### src/rtl/uart_seg_mux_display_pkg.sv
// Shared constants and helpers for the multi-digit UART-to-7-segment display.
// Holds the digit codes, the control bytes and the segment patterns.
package uart_seg_mux_display_pkg;

    localparam logic [4:0] CODE_BLANK = 5'd16;
    localparam logic [4:0] CODE_DASH  = 5'd17;

    localparam logic [7:0] BS  = 8'h08;
    localparam logic [7:0] ESC = 8'h1B;
    localparam logic [7:0] CR  = 8'h0D;
    localparam logic [7:0] LF  = 8'h0A;

    // Active-high patterns, bit6 = a ... bit0 = g
    localparam logic [6:0] SEG_0     = 7'b1111110;
    localparam logic [6:0] SEG_1     = 7'b0110000;
    localparam logic [6:0] SEG_2     = 7'b1101101;
    localparam logic [6:0] SEG_3     = 7'b1111001;
    localparam logic [6:0] SEG_4     = 7'b0110011;
    localparam logic [6:0] SEG_5     = 7'b1011011;
    localparam logic [6:0] SEG_6     = 7'b1011111;
    localparam logic [6:0] SEG_7     = 7'b1110000;
    localparam logic [6:0] SEG_8     = 7'b1111111;
    localparam logic [6:0] SEG_9     = 7'b1111011;
    localparam logic [6:0] SEG_A     = 7'b1110111;
    localparam logic [6:0] SEG_B     = 7'b0011111;
    localparam logic [6:0] SEG_C     = 7'b1001110;
    localparam logic [6:0] SEG_D     = 7'b0111101;
    localparam logic [6:0] SEG_E     = 7'b1001111;
    localparam logic [6:0] SEG_F     = 7'b1000111;
    localparam logic [6:0] SEG_BLANK = 7'b0000000;
    localparam logic [6:0] SEG_DASH  = 7'b0000001;

    typedef enum logic [1:0] {
        ACT_NONE,
        ACT_PUSH,
        ACT_BACK,
        ACT_CLEAR
    } byte_action_e;

    // Returns {valid, code}; letters only count as digits when hex_en is set.
    function automatic logic [5:0] decode_char(input logic [7:0] b, input logic hex_en);
        logic [5:0] r;
        r = {1'b0, CODE_DASH};
        if (b >= 8'h30 && b <= 8'h39)
            r = {1'b1, 5'(b - 8'h30)};
        else if (hex_en && b >= 8'h41 && b <= 8'h46)
            r = {1'b1, 5'(b - 8'h37)};
        else if (hex_en && b >= 8'h61 && b <= 8'h66)
            r = {1'b1, 5'(b - 8'h57)};
        return r;
    endfunction

endpackage

### src/rtl/uart_seg_mux_display_seg7_encode.sv
// Combinational 5-bit digit code to active-high 7-segment pattern.
module seg7_encode
    import uart_seg_mux_display_pkg::*;
(
    input  logic [4:0] code,
    output logic [6:0] pattern
);

    always_comb begin
        pattern = SEG_BLANK;
        case (code)
            5'd0:       pattern = SEG_0;
            5'd1:       pattern = SEG_1;
            5'd2:       pattern = SEG_2;
            5'd3:       pattern = SEG_3;
            5'd4:       pattern = SEG_4;
            5'd5:       pattern = SEG_5;
            5'd6:       pattern = SEG_6;
            5'd7:       pattern = SEG_7;
            5'd8:       pattern = SEG_8;
            5'd9:       pattern = SEG_9;
            5'd10:      pattern = SEG_A;
            5'd11:      pattern = SEG_B;
            5'd12:      pattern = SEG_C;
            5'd13:      pattern = SEG_D;
            5'd14:      pattern = SEG_E;
            5'd15:      pattern = SEG_F;
            CODE_DASH:  pattern = SEG_DASH;
            default:    pattern = SEG_BLANK;
        endcase
    end

endmodule

### src/rtl/uart_seg_mux_display.sv
// Shifts received characters into an NDIG-digit buffer and scans it onto a
// shared segment bus with one-hot digit enables.
module uart_seg_mux_display
    import uart_seg_mux_display_pkg::*;
#(
    parameter int NDIG           = 4,
    parameter int REFRESH_DIV    = 12000,
    parameter int HEX_EN         = 0,
    parameter int SEG_ACTIVE_LOW = 0,
    parameter int DIG_ACTIVE_LOW = 0
) (
    input  logic            clk,
    input  logic            resetn,
    input  logic [7:0]      rxbyte,
    input  logic            received,
    output logic [6:0]      seg,
    output logic [NDIG-1:0] dig,
    output logic            bad_char
);

    localparam int   DIV_W   = $clog2(REFRESH_DIV);
    localparam int   IDX_W   = $clog2(NDIG);
    localparam logic SEG_INV = (SEG_ACTIVE_LOW != 0);
    localparam logic DIG_INV = (DIG_ACTIVE_LOW != 0);
    localparam logic HEX_ON  = (HEX_EN != 0);

    logic [NDIG-1:0][4:0] buffer;
    logic [DIV_W-1:0]     div_cnt;
    logic [IDX_W-1:0]     scan_idx;
    logic [6:0]           enc_pattern;
    logic [NDIG-1:0]      onehot;
    logic [5:0]           decoded;
    byte_action_e         action;
    logic [4:0]           push_code;
    logic                 set_bad;

    // Classify the incoming byte into one buffer action
    always_comb begin
        decoded   = decode_char(rxbyte, HEX_ON);
        action    = ACT_NONE;
        push_code = CODE_DASH;
        set_bad   = 1'b0;
        if (received) begin
            if (decoded[5]) begin
                action    = ACT_PUSH;
                push_code = decoded[4:0];
            end else begin
                case (rxbyte)
                    BS:      action = ACT_BACK;
                    ESC:     action = ACT_CLEAR;
                    CR, LF:  action = ACT_NONE;
                    default: begin
                        action  = ACT_PUSH;
                        set_bad = 1'b1;
                    end
                endcase
            end
        end
    end

    seg7_encode u_encode (
        .code    (buffer[scan_idx]),
        .pattern (enc_pattern)
    );

    assign onehot = NDIG'(1) << scan_idx;

    always_ff @(posedge clk) begin
        if (!resetn) begin
            buffer   <= {NDIG{CODE_BLANK}};
            div_cnt  <= '0;
            scan_idx <= '0;
            bad_char <= 1'b0;
            seg      <= {7{SEG_INV}};
            dig      <= {NDIG{DIG_INV}};
        end else begin
            seg <= enc_pattern ^ {7{SEG_INV}};
            dig <= onehot ^ {NDIG{DIG_INV}};

            if (div_cnt == DIV_W'(REFRESH_DIV - 1)) begin
                div_cnt  <= '0;
                scan_idx <= (scan_idx == IDX_W'(NDIG - 1)) ? '0 : scan_idx + 1'b1;
            end else begin
                div_cnt <= div_cnt + 1'b1;
            end

            case (action)
                ACT_PUSH:  buffer <= {buffer[NDIG-2:0], push_code};
                ACT_BACK:  buffer <= {CODE_BLANK, buffer[NDIG-1:1]};
                ACT_CLEAR: buffer <= {NDIG{CODE_BLANK}};
                default:   buffer <= buffer;
            endcase

            // ESC clears the sticky flag; an invalid byte sets it
            if (action == ACT_CLEAR)
                bad_char <= 1'b0;
            else if (set_bad)
                bad_char <= 1'b1;
        end
    end

endmodule

### config.mk
export PLATFORM = asap7
export DESIGN_NAME = uart_seg_mux_display
export DESIGN_NICKNAME = d
export VERILOG_FILES = /design/src/rtl/uart_seg_mux_display_pkg.sv /design/src/rtl/uart_seg_mux_display_seg7_encode.sv /design/src/rtl/uart_seg_mux_display.sv
export SDC_FILE = /design/constraint.sdc
export NUM_CORES = 1
export LEC_CHECK = 0
export ABC_AREA = 1
export BUFFER_PORTS_ARGS = -buffer_cell BUFx2_ASAP7_75t_R
export CAP_MARGIN = 20
export CORE_UTILIZATION = 60
export CORNER = TC
export CTS_BUF_LIST = BUFx16f_ASAP7_75t_R
export CTS_CLUSTER_DIAMETER = 15
export DETAILED_ROUTE_END_ITERATION = 12
export PLACE_DENSITY = 0.89
export SETUP_SLACK_MARGIN = 10.0
export SYNTH_ARGS = -nofsm -noshare
export SYNTH_HDL_FRONTEND = slang
export SYNTH_SLANG_ARGS = --single-unit
export TNS_END_PERCENT = 5
### constraint.sdc
# times in ps, capacitances in fF
create_clock -name clk -period 362 [get_ports clk]
set_clock_uncertainty 15 [all_clocks]
set_input_delay 72.4 -clock clk [delete_from_list [all_inputs] [get_ports clk]]
set_output_delay 72.4 -clock clk [all_outputs]
set_load 1 [all_outputs]
==> results of run 1 <==
cells by family after synthesis:
kind of cell | Yosys count
AND/OR/NAND/NOR | 128
AO/OA/AOI/OAI | 100
buffers and inverters | 80
flip-flops | 48
XOR/XNOR | 2
power breakdown:
part | total, uW | switching [uW] | internal (uW)
clock | 153 | 56.8 | 96.6
combinational | 47.4 | 29.1 | 18.2
sequential | 170 | 4.87 | 165
flip-flops by register name, summed over array words and instances, names as in the netlist:
register,count
buffer,20
div_cnt,14
seg,7
dig,4
scan_idx,2
bad_char,1
how the worst min path moves through the flow:
stage	startpoint	to	slack, ps	cells past startpoint
after floorplan	bad_char	bad_char	36	1
after global placement	bad_char	bad_char	38	1
after detailed placement	bad_char	bad_char	38	1
after CTS	bad_char	bad_char	39	1
after global routing	bad_char	bad_char	40	1
final	bad_char	bad_char	38	1
area by class of cell:
class | instances | area (sq um)
Multi-Input combinational cell | 230 | 23.8
Fill cell | 360 | 20.8
Sequential cell | 48 | 14.0
Inverter | 67 | 3.05
Timing Repair Buffer | 29 | 2.27
Tap cell | 60 | 1.75
Clock buffer | 5 | 1.60
Clock inverter | 1 | 0.0729
worst register-to-register path, stage by stage (launching register included):
cell	delay [ps]
DFFHQNx1	61
NOR2x1	31
NAND3x1	42
INVx1	34
AOI21x1	50
INVx2	27
AOI21x1	18
per-layer routing:
metal,up-vias,track usage [%],part of all wire (%)
M2,1509,17.2,41
M3,117,15.7,51
M5,0,1.86,1.4
M1,1195,-,-
M4,9,1.75,5.6
M6,0,0,0
M7,-,0,0
through the flow:
stage,util [%],instances,instance area [sq um],hold slack (ps)
finish,69.1,440,46.6,38.2
global route,69.1,440,46.6,40.0
CTS,69.1,440,46.6,38.6
detailed placement,66.6,434,44.9,38.4
global placement,66.6,434,44.9,38.2
floorplan,-,358,42.1,36.4
Yosys cell counts:
cell,instances,share of area [%]
OR3x1,6,1.2
NOR2x1,38,7.9
INVx2,4,0.55
BUFx6f,1,0.35
AO21x1,20,4.2
AND3x1,18,3.7
AOI211x1,3,1.2
BUFx3,3,0.62
DFFHQNx1,48,33
NAND3x1,9,3.4
AND4x1,4,0.97
NAND2x1,36,7.5
OA21x2,11,2.7
NOR3x1,4,1.5
OR2x2,1,0.21
BUFx2,8,1.4
INVx1,61,6.3
XNOR2x2,1,0.38
BUFx12f,1,0.62
AND3x2,1,0.24
AND2x2,7,1.5
OR4x1,3,0.73
OAI22x1,3,1.0
AOI21x1,39,11
INVx3,2,0.35
OAI21x1,24,6.6
XOR2x2,1,0.38
NOR2x2,1,0.35
==> metrics.md, run 1 <==
| Metric | Value |
|---|---|
| Routed wire length | `627 microns` |
| Row cnt | `30` |
| Min Clock Period, post-route | `292 ps` |
| Most common cell after layout, fill and taps aside | `INVx1` |
| Largest family of logic cells by synthesized area | `simple AND/OR/NAND/NOR gates` |
| RR Startpoint | `div_cnt[0]` |
| M2 Wirelength | `260 microns` |
| Slowest-stage cell, CP | `DFFHQNx1` |
| Hpwl dp | `486 microns` |
| Worst skew pair latency | `40 ps` |
| Setup TNS | `0 ps` |
| Reg clk slew, reported paths | `12 ps` |
| Largest net degree at the start of global routing | `25` |
| Total track usage | `7.56%` |
| Setup bufs post-CTS | `0` |
| CTS tree | `built` |
| First-pass GRT wire length | `1.11 mm` |
| Post-Synthesis Cell Area | `42.1 sq um` |
| CP arrival | `303 ps` |
| WL/cell | `1.43 microns` |
| Critical path endpoint | `div_cnt[13]` |
| Sequential-to-total area share from yosys stat | `33.2%` |
| Slowest stage delay, CP | `61 ps` |
| Unrepaired setup endpoints after global routing | `no` |
| Core area | `67.4 sq um` |
| Routed vias | `2830` |
| Max_slew headroom | `52.7%` |
| Number of global-route vias before repair | `2670` |
| Clock Sinks | `48` |
| Post-Synthesis Net Count | `369` |
| Max Root-Sink Buffers | `2` |
| Adder-Cell Fraction of Synth Area | `0%` |
| Cell Chain, Critical Path | `NOR2x1, NAND3x1, INVx1, AOI21x1, INVx2, AOI21x1` |
| Post-synthesis compound-gate area fraction | `26.5%` |
| Placer congestion estimate | `0.563` |
| Slew @ Worst Pin | `151 ps` |
| Kind of critical path | `flip-flop to flip-flop` |
| Share of cells above drive strength 1 | `16.8%` |
| Crit path required time | `374 ps` |
| Buffers & Inverters on Critical Path | `2` |
| F_max | `3430 MHz` |
| Slew Limit Fails | `0` |
| Yosys reg bits | `48` |
| N_diodes | `0` |
| R2r worst-path depth | `6` |
| CTS Root Cell | `BUFx16f` |
| Cells after Synth | `358` |
| Worst VDD drop | `0.00329 V` |
| Crit path capture type | `flip-flop` |
| Port-buffer cells | `22` |
| Final Hold Fails | `0` |
| Cts repair resizes | `0` |
| Worst Path Max Fanout | `10` |
| PnR worst setup slack | `70.5 ps` |
| Worst r2r dst | `div_cnt[13]` |
| Htree depth | `2` |
| Ports | `23` |
| DRC | `0` |
| Starting Density | `62.5%` |
| Outcome | `complete, no violations` |
| Final ANT Viol Nets | `0` |
| Type of origin of the critical path | `flip-flop` |
| Tcrit/Tclk final | `80.5%` |
| Worst Setup SP | `div_cnt[0]` |
| YS warnings | `1` |
| TritonCTS Buffers | `5` |
| Fin nets | `392` |
| Vias/cell | `6.43` |
| DR pass1 iterations | `3` |
| Reg2reg setup slack | `70 ps` |
| Leakage power | `0.0390 uW` |
| PD cells | `7960 mW/mm^2` |
| Hold WC Path Type | `flip-flop to flip-flop` |
| Area grow syn2layout | `10.6%` |
| Synth cell types | `28` |
| Die area | `108 sq um` |
| Die Ht | `10.4 microns` |
| Post-synthesis simple-gate area fraction | `29.2%` |
| DP Worst Slack | `44.7 ps` |
| Syn_area_per_cell | `0.118 sq um` |
| M3 WL post-DR | `322 microns` |
| Crit path top cell by count | `AOI21x1` |
| # hold bufs at CTS | `0` |
| 1st-iter DRT viols | `87` |
| M4 WL post-DR | `35 microns` |
| Leading cell types in the layout, fill and taps excluded | `INVx1 (61), DFFHQNx1 (48), AOI21x1 (39)` |
| # setup viols final | `0` |
| Die Wd | `10.4 microns` |
| XOR/XNOR Fraction of Synth Area | `0.762%` |
| Delay-heaviest family, CP | `simple AND/OR/NAND/NOR gates` |
| GRT Residual Overflow | `0` |
| WP depth | `6` |
| Power, Total | `371 uW` |
| Max-cap viol count | `0` |
Power figures use the tool's default switching activity.
==> inputs of run 2 (changes only) <==
- CORE_UTILIZATION: 60 -> 55
- PLACE_DENSITY: 0.89 -> 0.86
- clock period: 362 -> 250 ps (I/O delays scaled with it)
==> run 2 against run 1 <==
The run now ends with negative setup slack unresolved. Wire length rose by 12%. Total power rose by 57%. Sequential power rose by 45%. Combinational power rose by 76%. Global-route usage rose by 0.42 points. Flip-flop and latch count did not move. Core utilization rose by 0.70 points. Largest cell class unchanged. Largest power group is now the clock network.
==> metrics.md, run 2 (synthesis results as in run 1) <==
| Metric | Value |
|---|---|
| Outcome | `finished, violations left` |
| Failing checks | `negative setup slack` |
| Largest net degree at the start of global routing | `20` |
| Max_slew headroom | `76.0%` |
| TritonCTS Buffers | `5` |
| Hpwl dp | `547 microns` |
| Die Ht | `10.8 microns` |
| N_diodes | `0` |
| CTS tree | `built` |
| Leakage power | `0.0495 uW` |
| Htree depth | `2` |
| Largest register FFs | `20` |
| Final ANT Viol Nets | `0` |
| Kind of critical path | `flip-flop to flip-flop` |
| WL/cell | `1.40 microns` |
| Worst skew pair latency | `41 ps` |
| Switching Fraction | `24.0%` |
| Total track usage | `7.98%` |
| DR pass1 iterations | `4` |
| P_sw | `140 uW` |
| Most flops, register | `buffer` |
| CTS Root Cell | `BUFx16f` |
| # hold bufs at CTS | `0` |
| Starting Density | `56.1%` |
| Routed vias | `3009` |
| Core area | `75.1 sq um` |
| Number of global-route vias before repair | `2968` |
| Fin nets | `445` |
| Die area | `116 sq um` |
| Min Clock Period, post-route | `273 ps` |
| Worst Path Max Fanout | `7` |
| GRT Residual Overflow | `0` |
| Tcrit/Tclk final | `109%` |
| Max-cap viol count | `0` |
| Unrepaired setup endpoints after global routing | `yes` |
| Final Hold Fails | `0` |
| Row cnt | `32` |
| CP arrival | `287 ps` |
| PD cells | `11100 mW/mm^2` |
| Placer congestion estimate | `0.548` |
| Hold WC Path Type | `primary input to flip-flop` |
| DRC | `0` |
| Worst VDD drop | `0.00406 V` |
| Combinational share of power | `14.2%` |
| Dpl cells | `487` |
| Die Wd | `10.8 microns` |
| Slew Limit Fails | `0` |
| Slew @ Worst Pin | `76.7 ps` |
| Clock Sinks | `48` |
| Share of cells above drive strength 1 | `28.7%` |
| First-pass GRT wire length | `1.22 mm` |
| Regs by FF count | `buffer (20), div_cnt (14), seg (7)` |
| Crit path capture type | `flip-flop` |
| 1st-iter DRT viols | `39` |
| Flop pwr share | `42.1%` |
| Internal power | `443 uW` |
| Non-Filler Instances | `499` |
| Area grow syn2layout | `24.5%` |
| Ports | `23` |
| Reg clk slew, reported paths | `12 ps` |
| Clock group share of total power | `43.6%` |
| Power, Total | `584 uW` |
| Port-buffer cells | `22` |
| F_max | `3660 MHz` |
| Hold_ws | `32.1 ps` |
| Type of origin of the critical path | `flip-flop` |
| PnR worst setup slack | `-23.1 ps` |
| Vias/cell | `6.03` |
| Most common cell after layout, fill and taps aside | `INVx1` |
| Setup TNS | `-151 ps` |
| Max Root-Sink Buffers | `2` |
| Leading cell types in the layout, fill and taps excluded | `INVx1 (59), BUFx3 (51), DFFHQNx1 (48)` |
| Routed wire length | `701 microns` |
| # setup viols final | `10` |
| Crit path required time | `264 ps` |
run 2: final cells by class:
cell class	instances	area, sq um
multi-input combinational	230	24.2
fill	373	22.7
sequential	48	14.0
timing repair buffer	81	7.23
inverter	67	3.09
clock buffer	6	1.92
tap	64	1.87
clock inverter	2	0.102
timing repair inverter	1	0.0583
run 2: timing repair:
item / 4_1_cts / 5_1_grt
setup buffers: 0 / 3
gates resized for setup: 2 / 7
pin swaps: 1 / 8
endpoints found under the setup margin: 18 / 22
gates cloned: 0 / 1
run 2: per-stage QoR:
stage	util (%)	setup WS (ps)	area [sq um]
floorplan	-	-30.2	42.1
global placement	66.2	-20.1	49.7
detailed placement	66.2	-25.8	49.7
CTS	69.1	-21.0	51.9
global route	69.8	-31.9	52.5
finish	69.8	-23.1	52.5
run 2: path summary, 6_finish.rpt:
kind | from | to | slack [ps] | cells after the start
max | scan_idx[0] | seg[3] | -23 | 9
min | resetn | scan_idx[1] | 32 | 3
max reg2reg | scan_idx[0] | seg[3] | -23 | 9
min reg2reg | bad_char | bad_char | 39 | 1
run 2: per-layer routing:
| metal | GRT usage [%] | wire length, microns | vias up |
|---|---|---|---|
| M7 | 0 | 0 | - |
| M3 | 17.6 | 381 | 92 |
| M2 | 16.6 | 263 | 1607 |
| M1 | - | - | 1302 |
| M4 | 2.40 | 45 | 8 |
| M5 | 1.79 | 11 | 0 |
| M6 | 0 | 0 | 0 |
run 2: worst max-delay path: stages, from the launching register on:
cell,delay [ps]
DFFHQNx1,71
BUFx6f,33
OAI21x1,19
NOR2x1,15
NOR2x1,20
BUFx3,25
NAND2x2,12
AOI21x1,19
NOR3x1,19
NOR2x1,12
run 2: power groups by stage:
stage / Combinational [uW] / Sequential, uW / Clock, uW
4_1_cts: 82.0 / 246 / 256
3_5_place_dp: 81.7 / 251 / 0
2_1_floorplan: 58.6 / 251 / 0
5_1_grt: 87.2 / 246 / 265
6_report: 83.2 / 246 / 255
3_3_place_gp: 80.1 / 251 / 0
==> inputs of run 3 (changes only) <==
- ABC_AREA: 1 -> unset
- MAX_ROUTING_LAYER: unset -> M5
==> run 3 against run 2 <==
Non-clock buffer count grew 12. Sequential share of layout area is 0.71 points lower. Clock power is 10% lower. Die area shrank 0.17%. The run still ends with negative setup slack unresolved. Sequential power about the same.
==> metrics.md, run 3 <==
| Metric | Value |
|---|---|
| Dominant cell type by area after synthesis | `DFFHQNx1` |
| Tcrit/Tclk final | `113%` |
| Post-synth top flop | `DFFHQNx1` |
| Regs by FF count | `buffer (20), div_cnt (14), seg (7)` |
| Worst skew pair latency | `41 ps` |
| Die area | `115 sq um` |
| Core area | `75.1 sq um` |
| First-pass GRT wire length | `1.25 mm` |
| Starting Density | `56.0%` |
| WL/cell | `1.74 microns` |
| Most common cell in the netlist | `DFFHQNx1` |
| Slowest-stage cell, CP | `OR5x1` |
| Yosys reg bits | `48` |
| CP arrival | `296 ps` |
| Hold WC Path Type | `primary input to flip-flop` |
| Fin nets | `409` |
| Placer congestion estimate | `0.587` |
| Port-buffer cells | `22` |
| Htree depth | `2` |
| Unrepaired setup endpoints after global routing | `yes` |
| Routed wire length | `804 microns` |
| Worst VDD drop | `0.00396 V` |
| Worst Path Max Fanout | `5` |
| Number of global-route vias before repair | `2851` |
| CTS tree | `built` |
| Internal power | `432 uW` |
| Die Ht | `10.7 microns` |
| Type of origin of the critical path | `flip-flop` |
| Syn_area_per_cell | `0.133 sq um` |
| Reg2reg setup slack | `-34 ps` |
| Sequential-to-total area share from yosys stat | `33.3%` |
| Reg clk slew, reported paths | `12 ps` |
| Hold path depth | `2` |
| Final Hold Fails | `0` |
| Leading cell types in the layout, fill and taps excluded | `BUFx3 (55), DFFHQNx1 (48), INVx1 (44)` |
| Hold_ws | `27.4 ps` |
| GRT Residual Overflow | `0` |
| Kind of critical path | `flip-flop to flip-flop` |
| Worst r2r dst | `scan_idx[0]` |
| Total track usage | `10.9%` |
| Hold Path Origin | `resetn` |
| Largest net degree at the start of global routing | `27` |
| Most common cell after layout, fill and taps aside | `BUFx3` |
| Flop pwr share | `43.5%` |
| DR pass1 iterations | `4` |
| Multi-input logic area | `25.0 sq um` |
| Clock group share of total power | `40.6%` |
| Switching Fraction | `23.5%` |
| Max_slew headroom | `83.9%` |
| Slew @ Worst Pin | `51.7 ps` |
| Largest cells by area after synthesis | `DFFHQNx1 (33%), AO211x2 (11%), OA211x2 (8.3%), AND3x1 (5.4%), INVx1 (4.6%)` |
| Clock Sinks | `48` |
| N_diodes | `0` |
| Asr flop ratio synth | `0%` |
| Commonest cells post-synth | `DFFHQNx1 (48), INVx1 (44), OA211x2 (30)` |
| Max Root-Sink Buffers | `2` |
| F_max | `3530 MHz` |
| Slowest stage delay, CP | `62 ps` |
| Worst Hold End | `buffer[16]` |
| Failing checks | `negative setup slack` |
| Crit path top cell by count | `OR5x1` |
| Combinational share of power | `15.9%` |
| Area grow syn2layout | `28.2%` |
| Post-Synthesis Cell Area | `42.0 sq um` |
| Leakage power | `0.0548 uW` |
| PD cells | `10500 mW/mm^2` |
| Largest register FFs | `20` |
| # setup viols final | `20` |
| DRC | `0` |
| Ports | `23` |
| RR Startpoint | `div_cnt[4]` |
| Min Clock Period, post-route | `284 ps` |
| Outcome | `finished, violations left` |
| Cells after Synth | `317` |
| Crit path capture type | `flip-flop` |
| Max-cap viol count | `0` |
| Final ANT Viol Nets | `0` |
| Crit path required time | `263 ps` |
| CTS Root Cell | `BUFx16f` |
| Hpwl dp | `575 microns` |
| Most flops, register | `buffer` |
| DP Worst Slack | `-36.8 ps` |
| Post-Synthesis Net Count | `328` |
| Fillers | `301` |
| TritonCTS Buffers | `5` |
| Share of cells above drive strength 1 | `47.5%` |
| Row cnt | `32` |
| Routed vias | `3143` |
| Sequential Area | `14.0 sq um` |
| YS warnings | `1` |
| P_sw | `133 uW` |
| Die Wd | `10.7 microns` |
| Slew Limit Fails | `0` |
| Vias/cell | `6.80` |
| PnR worst setup slack | `-33.6 ps` |
| Yosys top cell area share | `33.3%` |
| 1st-iter DRT viols | `121` |
| Synth cell types | `31` |
| R2r worst-path depth | `5` |
| Cell Chain, Critical Path | `OR5x1, BUFx3, OR5x1, XNOR2x2, AND2x2` |
==> run 3: cell count changes after synthesis, moves of 8 or more <==
| cell | change |
|---|---|
| BUFx2 | +9 |
| AO211x2 | +20 |
| AO21x1 | -10 |
| OA211x2 | +30 |
| NAND3x1 | -8 |
| AND3x1 | +8 |
| NAND2x1 | -17 |
| OAI21x1 | -20 |
| NOR2x1 | -34 |
| INVx1 | -17 |
| AO22x1 | +8 |
| AOI21x1 | -37 |
==> run 3: worst max-delay path by stage <==
stage / startpoint / end / slack (ps) / depth (start not counted)
after detailed placement: rxbyte[4] / buffer[14] / -37 / 7
after global placement: div_cnt[4] / div_cnt[13] / -34 / 5
after floorplan: div_cnt[0] / div_cnt[13] / -72 / 6
final: div_cnt[4] / scan_idx[0] / -34 / 5
after CTS: div_cnt[4] / div_cnt[13] / -29 / 5
after global routing: div_cnt[4] / div_cnt[13] / -40 / 5
==> run 3: metrics by stage <==
| step | TNS, ps | power [uW] | instance area (sq um) | util [%] | std cells |
|---|---|---|---|---|---|
| 3_3_place_gp | -1029 | 335 | 50.7 | 67.4 | 449 |
| 3_5_place_dp | -1124 | 336 | 50.7 | 67.4 | 449 |
| 5_1_grt | -551 | 576 | 53.9 | 71.7 | 462 |
| 6_report | -435 | 564 | 53.9 | 71.7 | 462 |
| 4_1_cts | -353 | 562 | 52.6 | 70.0 | 457 |
| 2_1_floorplan | -1049 | 311 | 42.0 | - | 317 |
==> run 3: layout make-up <==
type | count | share of cell area [%]
Inverter | 45 | 3.71
Multi-Input combinational cell | 205 | 46.4
Sequential cell | 48 | 26.0
Timing Repair Buffer | 93 | 17.2
Clock buffer | 5 | 2.98
Tap cell | 64 | 3.46
Clock inverter | 2 | 0.298
==> run 3: worst max-delay path, delay by kind of cell (launching register included) <==
family                 cells  cell delay (ps)
AND/OR/NAND/NOR            3              139
buffers and inverters      1               25
XOR/XNOR                   1               38
flip-flops                 1               53
==> run 3: cell families after synthesis <==
logic type	share of synthesized area [%]
xor gates and xnor gates	1.91
and+or+nand+nor	21.5
AOI/OAI and AO/OA	35.2
buffers and inverters	8.08
DFF	33.3
==> run 3: power groups by stage <==
| stage | clock network (uW) | registers, uW | logic, uW |
|---|---|---|---|
| 2_1_floorplan | 0 | 251 | 60.5 |
| 3_3_place_gp | 0 | 250 | 84.2 |
| 3_5_place_dp | 0 | 251 | 85.8 |
| 4_1_cts | 230 | 245 | 86.5 |
| 5_1_grt | 237 | 246 | 93.4 |
| 6_report | 229 | 245 | 89.9 |
==> run 3: what timing repair did <==
item                       4_1_cts  5_1_grt
hold endpoints to repair         0        0
resized for setup                3       17
pin swaps                       13       15
setup endpoints to repair       38       36
cloned                           0        0
hold buffers                     0        0
setup buffers                    1        5
==> run 3: routing by layer <==
metal  vias up  wire length [microns]  global-route usage (%)  part of all wire (%)
M1        1310                      -                       -                     -
M2        1708                    288                    16.8                    36
M3         119                    451                    19.7                    56
M4           6                     52                    1.83                   6.5
M5           0                     12                    1.94                   1.5
M6           0                      0                       -                     0
M7           -                      0                       -                     0
